**src/rtl/apb_pkg.sv**
```systemverilog
// Shared types for the queued APB4 master: FSM state encoding and derived
// field widths of the command/response words.
package apb_pkg;

  typedef enum logic [1:0] {
    IDLE   = 2'b00,
    SETUP  = 2'b01,
    ACCESS = 2'b10
  } state_t;

  typedef enum logic [1:0] {W_STRB, W_CMD, W_RESP} wsel_e;

  // Command word is {pwrite, pstrb, pwdata, paddr}; response is {pslverr, prdata}.
  function automatic int apb_width(input int dw, input int aw, input wsel_e sel);
    case (sel)
      W_STRB:  return dw / 8;
      W_CMD:   return 1 + dw / 8 + dw + aw;
      default: return 1 + dw;
    endcase
  endfunction

endpackage

```
**src/rtl/apb_master_q_if.sv**
```systemverilog
// Command/response queues plus APB bus of apb_master_q, bundled as one interface.
interface apb_master_q_if #(
  parameter int DW = 32,
  parameter int AW = 8
);
  import apb_pkg::*;

  localparam int SW = apb_width(DW, AW, W_STRB);
  localparam int CW = apb_width(DW, AW, W_CMD);
  localparam int RW = apb_width(DW, AW, W_RESP);

  logic [CW-1:0] i_cmd;
  logic          i_cmd_valid;
  logic          o_cmd_ready;
  logic [RW-1:0] o_resp;
  logic          o_resp_valid;
  logic          i_resp_ready;
  logic [AW-1:0] o_paddr;
  logic          o_pwrite;
  logic          o_psel;
  logic          o_penable;
  logic [DW-1:0] o_pwdata;
  logic [SW-1:0] o_pstrb;
  logic [DW-1:0] i_prdata;
  logic          i_pslverr;
  logic          i_pready;
  logic          o_tout;

  modport master (
    input  i_cmd, i_cmd_valid, i_resp_ready, i_prdata, i_pslverr, i_pready,
    output o_cmd_ready, o_resp, o_resp_valid, o_paddr, o_pwrite, o_psel,
           o_penable, o_pwdata, o_pstrb, o_tout
  );

  modport slave (
    output i_cmd, i_cmd_valid, i_resp_ready, i_prdata, i_pslverr, i_pready,
    input  o_cmd_ready, o_resp, o_resp_valid, o_paddr, o_pwrite, o_psel,
           o_penable, o_pwdata, o_pstrb, o_tout
  );

endinterface

```
**src/rtl/apb_sfifo.sv**
```systemverilog
// Synchronous FIFO with registered count and registered ready/valid flags.
module apb_sfifo #(
  parameter int WIDTH = 8,
  parameter int DEPTH = 4
) (
  input  logic                   clk,
  input  logic                   rst,
  input  logic [WIDTH-1:0]       i_data,
  input  logic                   i_push,
  output logic                   o_ready,
  output logic [WIDTH-1:0]       o_data,
  input  logic                   i_pop,
  output logic                   o_valid,
  output logic [$clog2(DEPTH):0] o_count
);
  localparam int PW = $clog2(DEPTH);
  localparam logic [PW:0] FULL = (PW+1)'(DEPTH);

  logic [WIDTH-1:0] r_mem [DEPTH];
  logic [PW-1:0]    r_wptr, r_rptr;
  logic [PW:0]      r_cnt, w_cnt_nxt;
  logic             r_rdy, r_vld;
  logic             w_push, w_pop;

  assign w_push = i_push & r_rdy;
  assign w_pop  = i_pop & r_vld;

  always_comb begin
    w_cnt_nxt = r_cnt;
    case ({w_push, w_pop})
      2'b10:   w_cnt_nxt = r_cnt + 1'b1;
      2'b01:   w_cnt_nxt = r_cnt - 1'b1;
      default: w_cnt_nxt = r_cnt;
    endcase
  end

  always_ff @(posedge clk) begin
    if (w_push) r_mem[r_wptr] <= i_data;
  end

  // Flags come from the next count so they are plain flops at the outputs;
  // ready is held low through reset and rises one cycle after release.
  always_ff @(posedge clk) begin
    if (rst) begin
      r_wptr <= '0;
      r_rptr <= '0;
      r_cnt  <= '0;
      r_rdy  <= 1'b0;
      r_vld  <= 1'b0;
    end else begin
      if (w_push) r_wptr <= r_wptr + 1'b1;
      if (w_pop)  r_rptr <= r_rptr + 1'b1;
      r_cnt <= w_cnt_nxt;
      r_rdy <= (w_cnt_nxt != FULL);
      r_vld <= (w_cnt_nxt != '0);
    end
  end

  assign o_ready = r_rdy;
  assign o_valid = r_vld;
  assign o_count = r_cnt;
  assign o_data  = r_vld ? r_mem[r_rptr] : '0;

endmodule

```
**src/rtl/apb_master_q.sv**
```systemverilog
// Queued APB4 master: command FIFO -> IDLE/SETUP/ACCESS FSM -> response FIFO.
// Optional PREADY timeout compiled in with APB_MASTER_TIMEOUT_EN.
module apb_master_q
  import apb_pkg::*;
#(
  parameter int DW       = 32,
  parameter int AW       = 8,
  parameter int DEPTH    = 4,
  parameter int TOUT_CYC = 256
) (
  input  logic              pclk,
  input  logic              preset,
  apb_master_q_if.master    bus
);
  localparam int SW   = apb_width(DW, AW, W_STRB);
  localparam int CW   = apb_width(DW, AW, W_CMD);
  localparam int RW   = apb_width(DW, AW, W_RESP);
  localparam int CNTW = $clog2(DEPTH) + 1;
  localparam logic [CNTW-1:0] AFULL = CNTW'(DEPTH - 1);

  state_t          r_state, w_nxt;
  logic            r_psel, r_penable, r_pwrite;
  logic [AW-1:0]   r_paddr;
  logic [DW-1:0]   r_pwdata;
  logic [SW-1:0]   r_pstrb;

  logic [CW-1:0]   w_cmd_head;
  logic            w_cmd_vld;
  logic [CNTW-1:0] w_unused_cmd_cnt;
  logic [CNTW-1:0] w_resp_cnt;
  logic            w_unused_resp_rdy;
  logic [RW-1:0]   w_resp_data;
  logic            w_start, w_done, w_abort;
  logic            w_free1, w_free2;

  apb_sfifo #(.WIDTH(CW), .DEPTH(DEPTH)) u_cmd_fifo (
    .clk     (pclk),
    .rst     (preset),
    .i_data  (bus.i_cmd),
    .i_push  (bus.i_cmd_valid),
    .o_ready (bus.o_cmd_ready),
    .o_data  (w_cmd_head),
    .i_pop   (w_start),
    .o_valid (w_cmd_vld),
    .o_count (w_unused_cmd_cnt)
  );

  apb_sfifo #(.WIDTH(RW), .DEPTH(DEPTH)) u_resp_fifo (
    .clk     (pclk),
    .rst     (preset),
    .i_data  (w_resp_data),
    .i_push  (w_done | w_abort),
    .o_ready (w_unused_resp_rdy),
    .o_data  (bus.o_resp),
    .i_pop   (bus.i_resp_ready),
    .o_valid (bus.o_resp_valid),
    .o_count (w_resp_cnt)
  );

  // Registered count only: a consumer pop in the same cycle is not credited.
  assign w_free1 = (w_resp_cnt <= AFULL);
  assign w_free2 = (w_resp_cnt < AFULL);

`ifdef APB_MASTER_TIMEOUT_EN
  localparam int TW = $clog2(TOUT_CYC) + 1;
  logic [TW-1:0] r_tcnt;
  logic          w_tout_hit;

  assign w_tout_hit = (r_state == ACCESS) && !bus.i_pready &&
                      (r_tcnt == TW'(TOUT_CYC - 1));

  // Cleared while in SETUP so the first ACCESS cycle sees zero.
  always_ff @(posedge pclk) begin
    if (preset || r_state == SETUP) r_tcnt <= '0;
    else if (r_state == ACCESS && !bus.i_pready && !w_tout_hit) r_tcnt <= r_tcnt + 1'b1;
  end
`else
  localparam int unused_tout_cyc = TOUT_CYC;
`endif

  always_comb begin
    w_nxt   = r_state;
    w_start = 1'b0;
    w_done  = 1'b0;
    w_abort = 1'b0;
    case (r_state)
      IDLE: begin
        if (w_cmd_vld && w_free1) begin
          w_nxt   = SETUP;
          w_start = 1'b1;
        end
      end
      SETUP: w_nxt = ACCESS;
      ACCESS: begin
        if (bus.i_pready) begin
          w_done = 1'b1;
          // Back-to-back needs room for this response and the next one.
          if (w_cmd_vld && w_free2) begin
            w_nxt   = SETUP;
            w_start = 1'b1;
          end else begin
            w_nxt = IDLE;
          end
        end
`ifdef APB_MASTER_TIMEOUT_EN
        else if (w_tout_hit) begin
          w_abort = 1'b1;
          w_nxt   = IDLE;
        end
`endif
      end
      default: w_nxt = IDLE;
    endcase
  end

  assign w_resp_data = w_abort ? {1'b1, {DW{1'b0}}} : {bus.i_pslverr, bus.i_prdata};

  always_ff @(posedge pclk) begin
    if (preset) begin
      r_state   <= IDLE;
      r_psel    <= 1'b0;
      r_penable <= 1'b0;
      r_pwrite  <= 1'b0;
      r_paddr   <= '0;
      r_pwdata  <= '0;
      r_pstrb   <= '0;
    end else begin
      r_state   <= w_nxt;
      r_psel    <= (w_nxt != IDLE);
      r_penable <= (w_nxt == ACCESS);
      // Address/data phase fields hold across IDLE until the next start.
      if (w_start) begin
        r_pwrite <= w_cmd_head[CW-1];
        r_pstrb  <= w_cmd_head[CW-1] ? w_cmd_head[AW+DW +: SW] : '0;
        r_pwdata <= w_cmd_head[AW +: DW];
        r_paddr  <= w_cmd_head[AW-1:0];
      end
    end
  end

  assign bus.o_psel    = r_psel;
  assign bus.o_penable = r_penable;
  assign bus.o_pwrite  = r_pwrite;
  assign bus.o_paddr   = r_paddr;
  assign bus.o_pwdata  = r_pwdata;
  assign bus.o_pstrb   = r_pstrb;
  assign bus.o_tout    = w_abort & ~preset;

endmodule

```
**src/flat_wrapper.sv**
```systemverilog
// flat-port wrapper written by rule: the top's interface ports become plain ports
module apb_master_q_flat import apb_pkg::*;
#(
  parameter int DW       = 32,
  parameter int AW       = 8,
  parameter int DEPTH    = 4,
  parameter int TOUT_CYC = 256
)
  (pclk, preset, bus_i_cmd, bus_i_cmd_valid, bus_i_resp_ready, bus_i_prdata, bus_i_pslverr, bus_i_pready, bus_o_cmd_ready, bus_o_resp, bus_o_resp_valid, bus_o_paddr, bus_o_pwrite, bus_o_psel, bus_o_penable, bus_o_pwdata, bus_o_pstrb, bus_o_tout);
  apb_master_q_if #(.DW(DW), .AW(AW)) bus_i ();
  input  logic pclk;
  input  logic preset;
  input wire logic [$bits(bus_i.i_cmd)-1:0] bus_i_cmd;
  input wire logic [$bits(bus_i.i_cmd_valid)-1:0] bus_i_cmd_valid;
  input wire logic [$bits(bus_i.i_resp_ready)-1:0] bus_i_resp_ready;
  input wire logic [$bits(bus_i.i_prdata)-1:0] bus_i_prdata;
  input wire logic [$bits(bus_i.i_pslverr)-1:0] bus_i_pslverr;
  input wire logic [$bits(bus_i.i_pready)-1:0] bus_i_pready;
  output wire logic [$bits(bus_i.o_cmd_ready)-1:0] bus_o_cmd_ready;
  output wire logic [$bits(bus_i.o_resp)-1:0] bus_o_resp;
  output wire logic [$bits(bus_i.o_resp_valid)-1:0] bus_o_resp_valid;
  output wire logic [$bits(bus_i.o_paddr)-1:0] bus_o_paddr;
  output wire logic [$bits(bus_i.o_pwrite)-1:0] bus_o_pwrite;
  output wire logic [$bits(bus_i.o_psel)-1:0] bus_o_psel;
  output wire logic [$bits(bus_i.o_penable)-1:0] bus_o_penable;
  output wire logic [$bits(bus_i.o_pwdata)-1:0] bus_o_pwdata;
  output wire logic [$bits(bus_i.o_pstrb)-1:0] bus_o_pstrb;
  output wire logic [$bits(bus_i.o_tout)-1:0] bus_o_tout;
  assign bus_i.i_cmd = bus_i_cmd;
  assign bus_i.i_cmd_valid = bus_i_cmd_valid;
  assign bus_i.i_resp_ready = bus_i_resp_ready;
  assign bus_i.i_prdata = bus_i_prdata;
  assign bus_i.i_pslverr = bus_i_pslverr;
  assign bus_i.i_pready = bus_i_pready;
  assign bus_o_cmd_ready = bus_i.o_cmd_ready;
  assign bus_o_resp = bus_i.o_resp;
  assign bus_o_resp_valid = bus_i.o_resp_valid;
  assign bus_o_paddr = bus_i.o_paddr;
  assign bus_o_pwrite = bus_i.o_pwrite;
  assign bus_o_psel = bus_i.o_psel;
  assign bus_o_penable = bus_i.o_penable;
  assign bus_o_pwdata = bus_i.o_pwdata;
  assign bus_o_pstrb = bus_i.o_pstrb;
  assign bus_o_tout = bus_i.o_tout;
  apb_master_q #(.DW(DW), .AW(AW), .DEPTH(DEPTH), .TOUT_CYC(TOUT_CYC)) u_core (.pclk(pclk), .preset(preset), .bus(bus_i));
endmodule
```
**config.mk**
```make
export PLATFORM = asap7
export DESIGN_NAME = apb_master_q_flat
export DESIGN_NICKNAME = d
export VERILOG_FILES = /design/src/rtl/apb_pkg.sv /design/src/rtl/apb_master_q_if.sv /design/src/rtl/apb_sfifo.sv /design/src/rtl/apb_master_q.sv /design/src/flat_wrapper.sv
export SDC_FILE = /design/constraint.sdc
export NUM_CORES = 1
export LEC_CHECK = 0
export BUFFER_PORTS_ARGS = -buffer_cell BUFx4_ASAP7_75t_R
export CELL_PAD_IN_SITES_DETAIL_PLACEMENT = 2
export CELL_PAD_IN_SITES_GLOBAL_PLACEMENT = 2
export CORE_MARGIN = 2
export CORE_UTILIZATION = 40
export CORNER = WC
export DETAILED_ROUTE_END_ITERATION = 10
export GPL_TIMING_DRIVEN = 0
export HOLD_SLACK_MARGIN = 12.0
export PLACE_DENSITY = 0.92
export SLEW_MARGIN = 30
export SYNTH_ARGS = -nofsm -noshare
export SYNTH_HDL_FRONTEND = slang
export SYNTH_HIERARCHICAL = 1
export SYNTH_MINIMUM_KEEP_SIZE = 0
export SYNTH_SLANG_ARGS = --single-unit
```
**constraint.sdc**
```tcl
# times in ps, capacitances in fF
create_clock -name pclk -period 740 [get_ports pclk]
set_input_delay 37 -clock pclk [delete_from_list [all_inputs] [get_ports pclk]]
set_output_delay 37 -clock pclk [all_outputs]
set_load 2 [all_outputs]
```
After elaboration in Yosys (flattened, before gate mapping)
Memory sizes are Yosys's and may differ from the RTL's. A register that Yosys moved wholly into a read port is not among the register bits. Cells that the tools add are included.

Bits in registers: 67. RAM bits: 312. Input port bits: 83. Output and inout port bits: 83. Memories kept: 2.

Memories: u_core.u_cmd_fifo.r_mem (words 4, width 45, rd ports 1, clocked after memory_dff 1, wr ports 1, line apb_sfifo.sv:19) `logic [WIDTH-1:0] r_mem [DEPTH];`; u_core.u_resp_fifo.r_mem (words 4, width 33, rd ports 1, clocked after memory_dff 1, wr ports 1, line apb_sfifo.sv:19).

Add/subtract/negate cells: 8. Order comparisons: 2. Eq/ne operators: 9. Muxes and demuxes: 23. Bitwise gates (word level): 4. Reductions and logical operators: 6.

Operators with widths (count): 45-bit 2-to-1 mux (1); 33-bit 2-to-1 mux (1); 2-bit 2-to-1 mux (6); 3-bit one-hot mux with 2 select lines (2); 1-bit 2-to-1 mux (10); 2-bit by 1-bit adder with 2-bit output, second input constant (4); 2-bit equality test, second input constant (4); 3-bit by 1-bit adder with 3-bit output, second input constant (2); 2-bit by 1-bit equality test with 1-bit output, second input constant (3); 3-bit inequality test, second input constant (2); 2-bit one-hot mux with 3 select lines (1); 3-bit nonzero test (2); 3-bit by 1-bit subtractor with 3-bit output, second input constant (2); 1-bit bitwise AND (4); 4-bit 2-to-1 mux (1); 3-bit by 2-bit <= comparator with 1-bit output, second input constant (1); 3-bit by 2-bit less-than comparator with 1-bit output, second input constant (1); 1-bit logical AND (2); 2-bit logical NOT (1); 1-bit one-hot mux with 2 select lines (1); 2-bit nonzero test (1).

Depth between registers and ports, before layout
Gate-level depths: netlist (run 1).

Depth in word-level cells: 9. Depth in mapped cells: 11. Mapped depth without buffers: 10.

Hierarchy
Netlist (run 1), hierarchy kept.

Modules (own cells, without submodules): apb_sfifo (u_core.u_cmd_fifo) (times used 1, cells each 997, area an instance 131.322 µm², sequential area each 55.696 µm²); apb_sfifo (u_core.u_resp_fifo) (times used 1, cells each 740, area an instance 94.216 µm², sequential area each 41.699 µm²); apb_master_q (times used 1, cells each 265, area an instance 34.861 µm², sequential area each 13.997 µm²).

Worst setup path after synthesis (run 1)
Ideal clock, no wire load.

Kind: reg-to-reg. Start point: reg u_core.u_cmd_fifo.r_vld, in the netlist u_core/u_cmd_fifo/o_valid. End point: reg with a tool-made name. Library setup time: 29.2 ps. Data arrival time: 558.7 ps. Data required time: 710.8 ps. Setup slack: 152.1 ps. Cell stages (with the launch flop): 12. Period minus slack after synthesis: 587.9 ps. Cell sequence: DFFHQNx1 > INVx1 > BUFx2 > BUFx2 > AND3x1 > NAND2x1 > BUFx3 > INVx1 > INVx1 > OR3x1 > XOR2x2 > AND2x2.

RTL lines: start, declared (line apb_sfifo.sv:22) `logic r_rdy, r_vld;`; start signal, assigned (line apb_sfifo.sv:55) `r_vld <= (w_cnt_nxt != '0);`.

==> results of run 1 <==
cell usage in the layout (no fill, tap or decap), types with 3 or more instances in the layout:
| master | instances |
|---|---|
| AND2x2 | 9 |
| AND3x1 | 10 |
| AND4x1 | 6 |
| AND4x2 | 5 |
| AND5x1 | 4 |
| AO21x1 | 297 |
| AO21x2 | 63 |
| AOI21x1 | 5 |
| BUFx10 | 3 |
| BUFx12f | 30 |
| BUFx16f | 20 |
| BUFx2 | 391 |
| BUFx3 | 39 |
| BUFx4 | 163 |
| BUFx4f | 7 |
| BUFx5 | 5 |
| BUFx6f | 45 |
| BUFx8 | 3 |
| DFFHQNx1 | 382 |
| INVx1 | 229 |
| INVx3 | 5 |
| NAND2x1 | 161 |
| NOR2x1 | 320 |
| OA211x2 | 202 |
| OA21x2 | 85 |
| OAI21x1 | 4 |
| OR3x1 | 5 |
| XNOR2x2 | 3 |
how the worst min path moves through the flow:
stage | depth (start not counted) | endpoint | from
2_1_floorplan | 1 | u_core/u_resp_fifo/o_ready$_SDFF_PP0_ | preset
3_3_place_gp | 2 | u_core/u_resp_fifo/o_ready$_SDFF_PP0_ | preset
6_report | 5 | u_core/u_resp_fifo/r_mem[0][31]$_DFFE_PP_ | bus_i_prdata[31]
5_1_grt | 5 | u_core/u_cmd_fifo/r_mem[0][6]$_DFFE_PP_ | bus_i_cmd[6]
4_1_cts | 5 | u_core/u_cmd_fifo/r_mem[3][26]$_DFFE_PP_ | bus_i_cmd[26]
3_5_place_dp | 2 | u_core/u_resp_fifo/o_ready$_SDFF_PP0_ | preset
stage by stage:
stage	area, um^2	std cells	utilization	setup WS (ps)	total power, mW
2_1_floorplan	260	2002	-	152	1.13
3_3_place_gp	284	2398	0.444	45.1	1.22
3_5_place_dp	284	2398	0.444	30.8	1.23
4_1_cts	317	2763	0.496	30.4	1.64
5_1_grt	317	2762	0.496	17.0	1.71
6_report	317	2762	0.496	41.3	1.67
sequential cells by signal (all words and copies together), names as in the netlist, 2 cells and up, named ones only:
signal / cells
u_core/u_resp_fifo/r_rptr: 2
u_core/u_resp_fifo/o_count: 3
u_core/r_state: 2
u_core/u_resp_fifo/r_mem: 132
u_core/u_cmd_fifo/r_mem: 180
u_core/u_resp_fifo/r_wptr: 2
u_core/u_cmd_fifo/o_count: 3
u_core/bus.o_pstrb: 4
u_core/u_cmd_fifo/r_rptr: 2
u_core/bus.o_paddr: 8
u_core/u_cmd_fifo/r_wptr: 2
u_core/bus.o_pwdata: 32
power by group through the flow:
stage / registers (mW) / clock network [mW] / logic (mW)
after floorplan: 0.748 / 0 / 0.378
final: 0.749 / 0.382 / 0.540
after global placement: 0.753 / 0 / 0.464
after detailed placement: 0.757 / 0 / 0.475
after global routing: 0.753 / 0.397 / 0.561
after CTS: 0.743 / 0.378 / 0.522
critical path, cell delays in order, from the launching register on:
cell and delay [ps]:
DFFHQNx1 106, INVx1 45, BUFx2 97, AND3x1 73, NAND2x1 63, BUFx3 67
INVx1 35, INVx1 37, OR3x1 64, XOR2x2 56, AND2x2 31
per-layer routing:
layer	vias to the layer above	part of all wire	track usage
M1	7541	-	-
M2	11600	0.35	0.231
M7	-	0	0
M6	0	0	0
M3	1051	0.55	0.280
M5	0	0.026	0.0185
M4	167	0.071	0.0222
layout make-up:
type,instances,share of cell area
tie,1,0.000138
inverter,233,0.0325
buffer,188,0.0747
clock inverter,8,0.00225
tap,233,0.0214
sequential,382,0.351
timing repair buffer,487,0.127
multi-input combinational,1197,0.363
clock buffer,33,0.0280
what timing repair did:
action | in CTS | in global routing
setup endpoints to repair | 0 | 4
hold endpoints to repair | 334 | 0
resized for setup | 0 | 0
setup buffers | 0 | 0
hold buffers | 324 | 0
cells by family (layout without fill, tap and decap cells):
group,Yosys count,count (layout)
xor+xnor,7,7
simple gates,525,525
other cells,1,1
compound gates,664,664
buf+inv,422,949
fa+ha+maj,1,1
flops,382,382
==> Implementation_results.wiki, run 1 <==
{| class="wikitable"
! Metric !! Value
|-
| Starting density of the core || 0.408
|-
| Simple-Gate Fraction of Synth Area || 0.178
|-
| Compound-Gate Fraction of Synth Area || 0.258
|-
| Synthesis-to-layout area growth || 21.7%
|-
| Routed length on M4 || 611 um
|-
| Maximum Capacitance Violations || 0
|-
| Switching portion of total power || 0.285
|-
| Number of iterations in the first detailed-routing pass || 4
|-
| H-tree depth reported by CTS || 1
|-
| Arrival time at the worst endpoint || approximately 820 ps
|-
| Type of the worst setup path || reg2reg
|-
| Clock-pin transition on the worst setup and hold timing paths || between 20 and 30 ps
|-
| Share of synthesized area occupied by flip-flops and latches || 0.428
|-
| Post-route clock period utilization || 0.944
|-
| Clock buffer count from CTS || 23
|-
| Number of failing setup endpoints in the final timing report || 0
|-
| Buffer levels on the longest clock path || 3
|-
| Largest fanout of any net on the critical path || 19
|-
| Wire length on M3 || around 4800 um
|-
| Via count of the first global-routing pass || 20400
|-
| Avg Cell Area, Syn || around 0.13 um^2
|-
| Worst IR drop on VDD || ~2.2 mV
|-
| Critical Path RT || approximately 860 ps
|-
| Pin count of the biggest net entering global routing || 23
|-
| Routed wire length per instance || 3.13 um
|-
| Drt drc || 0
|-
| Synthesized flop and latch total || approximately 380
|-
| Detail Placement HPWL || just over 5000 um
|-
| Cell at the root of the clock tree || BUFx8
|-
| Worst Max-Slew Pin Slew || 161 ps
|-
| R2r setup slk || slightly above 40 ps
|-
| Floorplan die area || 871 um^2
|-
| Port Buf Inserts || 163
|-
| Multi-input gate area || 115 um^2
|-
| Power density relative to cell area || 5270 nW/um^2
|-
| Global-route usage over all layers || 0.116
|-
| First-pass GRT wire length || ~13000 um
|-
| M2 routed wirelength after detailed routing || a little over 3000 um
|-
| Die extent in x || around 30 um
|-
| Worst slew margin || 0.496
|-
| Total core area || approximately 640 um^2
|-
| Number of standard cells after synthesis || 2002
|-
| HP Class || in2reg
|-
| Adder-cell share of the synthesized area || 0.000784
|-
| Number of cells on the worst reg-to-reg path || 10
|-
| Critical Path Start Type || flop
|-
| Part of the total power dissipated in the clock network || 0.229
|-
| Leading cell types by count after synthesis || DFFHQNx1, NOR2x1, AO21x1, INVx1, OA211x2
|-
| Portion of total power attributed to sequential cells || 0.448
|-
| Distinct cell type count after synthesis || 38
|-
| Routed wire length || between 8000 and 9000 um
|-
| Routed vias || a little over 20000
|-
| Power share of the combinational group || 0.323
|-
| Launching instance or port of the critical path || u_core/u_cmd_fifo/o_valid$_SDFF_PP0_
|-
| Outcome || complete, no violations
|-
| Combinational family with the most area after synthesis || compound AO/OA/AOI/OAI gates
|-
| Placer congestion estimate || between 0.5 and 0.6
|-
| Fraction of synthesized cell area taken by the top area cell type || 0.428
|-
| Lkg Pwr || ~4500 nW
|-
| CTS tree || done
|-
| Remaining antenna violation count after routing || 0
|-
| Most used flip-flop cell after synthesis || DFFHQNx1
|-
| Setup repair after global routing missed its margin || no
|-
| Number of clock sinks || about 380
|-
| Remaining global-route overflow || 0
|-
| Total Nets Final || 2597
|-
| Leading cell type by number of instances after synthesis || DFFHQNx1
|-
| Share of layout cells above drive strength 1 || 0.433
|-
| Row Count || 93
|-
| Count of routing violations after the opening detailed-route iteration || approximately 350
|-
| Biggest area contributors in the synthesized netlist || DFFHQNx1, NOR2x1, AO21x1
|-
| Switching power of the nets || around 480 uW
|-
| Pins Over Slew Limit || 0
|-
| Highest clock rate || around 1.4 GHz
|-
| Xor and xnor area share after synthesis || 0.00442
|-
| Area of the mapped netlist || roughly 260 um^2
|-
| Detailed-route vias per instance || ~7.4
|-
| I/O pin total || about 170
|-
| Final hold violation count || 0
|-
| FF-to-FF Start || u_core/u_cmd_fifo/o_valid$_SDFF_PP0_
|-
| Cell type with the highest aggregate area in the netlist || DFFHQNx1
|-
| Share of synthesized registers carrying an async set or reset || 0
|-
| Setup TNS || 0 ps
|-
| Clock network latency to the later pin of the worst-skew pair || 140 ps
|-
| Number of warnings reported in the yosys synthesis log || 35
|-
| CP endpoint kind || flop
|-
| Worst-case hold slack || 27.9 ps
|-
| Fill cells || between 4000 and 5000
|-
| Minimum clock period || between 600 and 700 ps
|-
| Post-Syn Nets || roughly 2100
|-
| Setup skew after layout || around 17 ps
|-
| Internal Dissipation || around 1.2 mW
|-
| Antenna diodes || 0
|-
| Sequential cell area || roughly 110 um^2
|-
| Die height || between 20 and 30 um
|}
Note: power is estimated with default switching activity, not from simulation.
==> inputs of run 2 (changes only) <==
RECOVER_POWER = 100   (was default)
==> Implementation_results.wiki, run 2 (synthesized netlist as in run 1, its figures left out) <==
{| class="wikitable"
! Metric !! Value
|-
| Number of failing setup endpoints in the final timing report || 0
|-
| Routed vias || 20400
|-
| Starting density of the core || 0.408
|-
| Port Buf Inserts || roughly 160
|-
| Fill cells || roughly 4200
|-
| Worst-case setup slack after placement || approximately 30 ps
|-
| Flip-flop count of the largest register after layout || 180
|-
| Floorplan die area || approximately 870 um^2
|-
| Cell at the root of the clock tree || BUFx8
|-
| Post-layout power || 1.66 mW
|-
| Drt drc || 0
|-
| CTS tree || done
|-
| HP Class || in2reg
|-
| Number of clock sinks || about 380
|-
| Arrival time at the worst endpoint || just over 800 ps
|-
| Setup skew after layout || around 17 ps
|-
| Highest clock rate || 1.41 GHz
|-
| Via count of the first global-routing pass || 20400
|-
| Largest fanout of any net on the critical path || 19
|-
| First-pass GRT wire length || about 13000 um
|-
| Minimum clock period || between 700 and 800 ps
|-
| Sequential cell area || roughly 110 um^2
|-
| Total Nets Final || approximately 2600
|-
| Count of routing violations after the opening detailed-route iteration || 358
|-
| Startpoint of the lowest-slack hold path || bus_i_cmd[6]
|-
| CP endpoint kind || flop
|-
| Total core area || ~640 um^2
|-
| Detail Placement HPWL || 5080 um
|-
| Power density relative to cell area || 5320 nW/um^2
|-
| Critical Path RT || around 860 ps
|-
| Remaining global-route overflow || 0
|-
| Post-route clock period utilization || 0.956
|-
| Clock network latency to the later pin of the worst-skew pair || 140 ps
|-
| Smallest setup slack after layout || 32.5 ps
|-
| Lkg Pwr || about 4200 nW
|-
| Type of the worst setup path || reg2reg
|-
| I/O pin total || between 150 and 200
|-
| Global-route usage over all layers || 0.116
|-
| Die extent in x || 29.5 um
|-
| Remaining antenna violation count after routing || 0
|-
| Setup repair after global routing missed its margin || no
|-
| Synthesis-to-layout area growth || 19.8%
|-
| Die height || between 20 and 30 um
|-
| Clock-pin transition on the worst setup and hold timing paths || 27 ps
|-
| Clock buffer count from CTS || 23
|-
| Setup TNS || 0 ps
|-
| Register with the highest flop count || u_core/u_cmd_fifo/r_mem
|-
| Buffer levels on the longest clock path || 3
|-
| Most frequent cell on the critical path || INVx1
|-
| Launching instance or port of the critical path || u_core/u_cmd_fifo/o_valid$_SDFF_PP0_
|-
| FF-to-FF Start || u_core/u_cmd_fifo/o_valid$_SDFF_PP0_
|-
| Most frequent standard cell in the layout excluding fill and tap cells || BUFx2
|-
| Share of layout cells above drive strength 1 || 0.431
|-
| Row Count || 93
|-
| Detailed-route vias per instance || between 7 and 8
|-
| Placer congestion estimate || about 0.56
|-
| Worst path cell trace || INVx1 > BUFx2 > AND3x1 > NAND2x1 > BUFx2 > INVx1 > INVx1 > OR3x1 > XOR2x2 > AND2x2
|-
| Routed wire length || ~8700 um
|-
| Worst slew margin || 0.493
|-
| Worst Max-Slew Pin Slew || around 160 ps
|-
| Pins Over Slew Limit || 0
|-
| Outcome || complete, no violations
|-
| Maximum Capacitance Violations || 0
|-
| Critical Path Start Type || flop
|-
| Number of iterations in the first detailed-routing pass || 4
|-
| Multi-input gate area || ~110 um^2
|-
| Routed wire length per instance || 3.13 um
|-
| Utilization of the core after routing || 0.488
|-
| Master of the slowest instance on the critical path || DFFHQNx1
|-
| Commonest cells after routing, fill and taps aside || BUFx2, DFFHQNx1, NOR2x1
|-
| H-tree depth reported by CTS || 1
|-
| Antenna diodes || 0
|-
| R2r setup slk || between 30 and 40 ps
|-
| Final hold violation count || 0
|-
| Crit path largest cell delay || 106 ps
|-
| Pin count of the biggest net entering global routing || 23
|-
| Worst IR drop on VDD || between 2 and 2.5 mV
|}
==> run 2: final timing paths <==
path,endpoint,cells after the start
max,flop,10
min reg2reg,flop,2
max reg2reg,flop,10
min,u_core/u_cmd_fifo/r_mem[0][6]$_DFFE_PP_,5
==> run 2: power breakdown <==
part           leakage [nW]  internal, mW  switching, mW
Sequential             1200         0.663         0.0847
Clock                   202         0.202          0.179
Combinational          2850         0.314          0.211
Total                  4250          1.18          0.475
==> run 2: per-layer routing <==
metal / vias up / GRT usage / wire length (um)
M1: 7541 / - / -
M2: 11600 / 0.231 / 3030
M3: 1057 / 0.280 / 4790
M4: 170 / 0.0222 / 606
M5: 0 / 0.0185 / 232
M6: 0 / 0 / 0
M7: - / 0 / 0
==> run 2: cell type report <==
| cell class | count | share of cell area |
|---|---|---|
| multi-input cells | 1197 | 0.368 |
| flip-flops and latches | 382 | 0.357 |
| repair buffers | 487 | 0.129 |
| plain buffers | 188 | 0.0598 |
| inverters | 233 | 0.0329 |
| clock buffers | 33 | 0.0285 |
| well taps | 233 | 0.0218 |
| clock inverters | 8 | 0.00229 |
| tie cells | 1 | 0.000140 |
==> run 2: through the flow <==
step           hold WS (ps)  cell area (um^2)  cells
6_report               27.5               312   2762
5_1_grt                19.5               312   2762
4_1_cts                20.0               317   2763
3_5_place_dp           78.6               284   2398
3_3_place_gp           78.2               284   2398
2_1_floorplan          28.3               260   2002
==> run 2: worst max-delay path, delay by kind of cell, from the launching register on <==
family,cells,cell delay [ps]
buf+inv,5,297
flops,1,106
simple gates,4,224
xor+xnor,1,56
==> run 2: what timing repair did <==
item,in CTS,in global routing
setup buffers,0,0
hold buffers,324,0
endpoints found under the hold margin,334,0
resized for setup,0,0
setup endpoints to repair,0,4
==> inputs of run 3 (changes only) <==
ABC_AREA = 1   (was default)
PLACE_DENSITY = 0.91   (was 0.92)
==> Implementation_results.wiki, run 3 <==
{| class="wikitable"
! Metric !! Value
|-
| HP Class || in2reg
|-
| Biggest area contributors in the synthesized netlist || DFFHQNx1, AO21x1, NOR2x1
|-
| Post-Syn Nets || between 1500 and 2000
|-
| Die height || roughly 29 um
|-
| Most frequent standard cell in the layout excluding fill and tap cells || AO21x1
|-
| FF-to-FF Start || u_core/r_state[0]$_SDFF_PP0_
|-
| Type of the worst setup path || reg2out
|-
| Arrival time at the worst endpoint || 567 ps
|-
| Post-route cell area || just over 300 um^2
|-
| Detailed-route vias per instance || 7.78
|-
| CTS tree || done
|-
| Number of buffers added for setup after CTS || 0
|-
| Synthesized flop and latch total || ~380
|-
| Detail Placement HPWL || 4930 um
|-
| Most used flip-flop cell after synthesis || DFFHQNx1
|-
| Floorplan die area || 839 um^2
|-
| Cell at the root of the clock tree || BUFx8
|-
| Register with the highest flop count || u_core/u_cmd_fifo/r_mem
|-
| Utilization of the core after routing || 0.498
|-
| Critical Path RT || about 700 ps
|-
| Minimum clock period || 604 ps
|-
| Setup skew after layout || 15.9 ps
|-
| Pin count of the biggest net entering global routing || 23
|-
| First-pass GRT wire length || 12700 um
|-
| Lkg Pwr || between 3000 and 4000 nW
|-
| Routed wire length || 8670 um
|-
| Number of iterations in the first detailed-routing pass || 4
|-
| CP endpoint kind || primary output
|-
| Post-layout power || approximately 1.7 mW
|-
| Commonest cells after routing, fill and taps aside || AO21x1, BUFx2, DFFHQNx1
|-
| Total Nets Final || 2467
|-
| Share of synthesized registers carrying an async set or reset || 0
|-
| Endpoint of the worst setup timing path || bus_o_resp[8]
|-
| Placer congestion estimate || between 0.5 and 0.6
|-
| Global-route usage over all layers || 0.121
|-
| Cell area after placement || around 270 um^2
|-
| R2r setup slk || ~150 ps
|-
| Fraction of synthesized cell area taken by the top area cell type || 0.446
|-
| Outcome || complete, no violations
|-
| Highest clock rate || between 1.5 and 2 GHz
|-
| Drt drc || 0
|-
| Worst IR drop on VDD || between 1.5 and 2 mV
|-
| Setup TNS || 0 ps
|-
| Avg Cell Area, Syn || about 0.13 um^2
|-
| Largest fanout of any net on the critical path || 10
|-
| H-tree depth reported by CTS || 1
|-
| Row Count || 91
|-
| Clock network latency to the later pin of the worst-skew pair || ~140 ps
|-
| Flip-flop count of the largest register after layout || between 150 and 200
|-
| Number of clock sinks || roughly 380
|-
| Share of synthesized area occupied by flip-flops and latches || 0.446
|-
| Final hold violation count || 0
|-
| Post-route clock period utilization || 0.816
|-
| Via count of the first global-routing pass || between 15000 and 20000
|-
| Leading cell type by number of instances after synthesis || AO21x1
|-
| Number of cells on the worst reg-to-reg path || 12
|-
| Number of standard cells after synthesis || ~1900
|-
| Pins Over Slew Limit || 0
|-
| Reg-to-reg critical path endpoint || u_core/u_resp_fifo/o_valid$_SDFF_PP0_
|-
| Remaining antenna violation count after routing || 0
|-
| CTS-repair resized insts || 0
|-
| Setup repair after global routing missed its margin || no
|-
| Worst slew margin || 0.364
|-
| I/O pin total || between 150 and 200
|-
| Synthesis-to-layout area growth || 22.0%
|-
| Count of routing violations after the opening detailed-route iteration || around 330
|-
| Routed vias || approximately 20000
|-
| Maximum Capacitance Violations || 0
|-
| Remaining global-route overflow || 0
|-
| Cell type with the highest aggregate area in the netlist || DFFHQNx1
|-
| Antenna diodes || 0
|-
| Worst-case hold slack || 15.8 ps
|-
| Die extent in x || a little under 30 um
|-
| Starting density of the core || 0.408
|-
| Distinct cell type count after synthesis || 31
|-
| Worst Max-Slew Pin Slew || around 200 ps
|-
| Total core area || 612 um^2
|-
| Routed wire length per instance || 3.36 um
|-
| Clock-pin transition on the worst setup and hold timing paths || between 20 and 25 ps
|-
| Buffer levels on the longest clock path || 3
|-
| Area of the mapped netlist || ~250 um^2
|-
| Leading cell types by count after synthesis || AO21x1, DFFHQNx1, NOR2x1, AOI21x1, BUFx2
|-
| Clock buffer count from CTS || 24
|-
| Number of failing setup endpoints in the final timing report || 0
|-
| Critical Path Start Type || flop
|-
| Port Buf Inserts || about 160
|-
| Number of warnings reported in the yosys synthesis log || 35
|-
| Share of layout cells above drive strength 1 || 0.310
|-
| Power density relative to cell area || roughly 5500 nW/um^2
|}
run 3: worst max-delay path, stage by stage, from the launching register on:
cell and delay [ps]:
DFFHQNx1 101, INVx1 35, BUFx2 56, BUFx2 63
AO21x1 46, AO21x1 41, AOI21x1 32, BUFx4 52
run 3: power by group:
part,leakage (nW),switching [mW],total (mW),internal (mW)
Combinational,2560,0.262,0.529,0.265
Sequential,1180,0.0763,0.734,0.656
Clock,221,0.185,0.407,0.222
Total,3960,0.523,1.67,1.14
run 3: cells by family after synthesis:
| group | share of synthesized area |
|---|---|
| DFF | 0.446 |
| buffers and inverters | 0.0690 |
| xor gates and xnor gates | 0.00193 |
| and+or+nand+nor | 0.170 |
| AOI/OAI and AO/OA | 0.311 |
| adders and majority gates | 0.000818 |
| other | 0.000175 |
run 3: how the worst min path moves through the flow:
| stage | cells past startpoint | slack (ps) | endpoint | start |
|---|---|---|---|---|
| 5_1_grt | 5 | 11 | flop | bus_i_resp_ready |
| 3_5_place_dp | 2 | 79 | u_core/u_resp_fifo/o_valid$_SDFF_PP0_ | preset |
| 3_3_place_gp | 2 | 79 | u_core/u_resp_fifo/o_valid$_SDFF_PP0_ | preset |
| 4_1_cts | 5 | 15 | flop | bus_i_resp_ready |
| 6_report | 5 | 16 | flop | bus_i_resp_ready |
| 2_1_floorplan | 1 | 28 | u_core/u_cmd_fifo/o_ready$_SDFF_PP0_ | preset |
run 3: metrics by stage:
step / std cells / setup WS, ps
floorplan: 1868 / 231
global placement: 2214 / 176
detailed placement: 2216 / 166
CTS: 2583 / 149
global route: 2583 / 122
finish: 2583 / 136
run 3: final cells by class:
cell class	count	area (um^2)
plain buffers	149	12.5
clock buffers	39	9.93
clock inverters	5	1.01
fillers	3820	307
inverters	82	3.76
multi-input cells	1254	120
flip-flops and latches	382	111
well taps	182	5.31
tie cells	1	0.0437
repair buffers	489	40.5
run 3: routing by layer:
metal  GRT usage  share of wire  routed length, um  vias to the layer above
M7             0              0                  0                        -
M6             0              0                  0                        0
M5        0.0268          0.036                313                        0
M4        0.0228          0.074                642                      205
M3         0.285           0.54               4720                     1141
M2         0.245           0.35               3000                    11400
M1             -              -                  -                     7302
run 3: timing repair:
action,CTS,global route
hold buffers,323,0
hold endpoints to repair,337,0
setup endpoints to repair,0,0
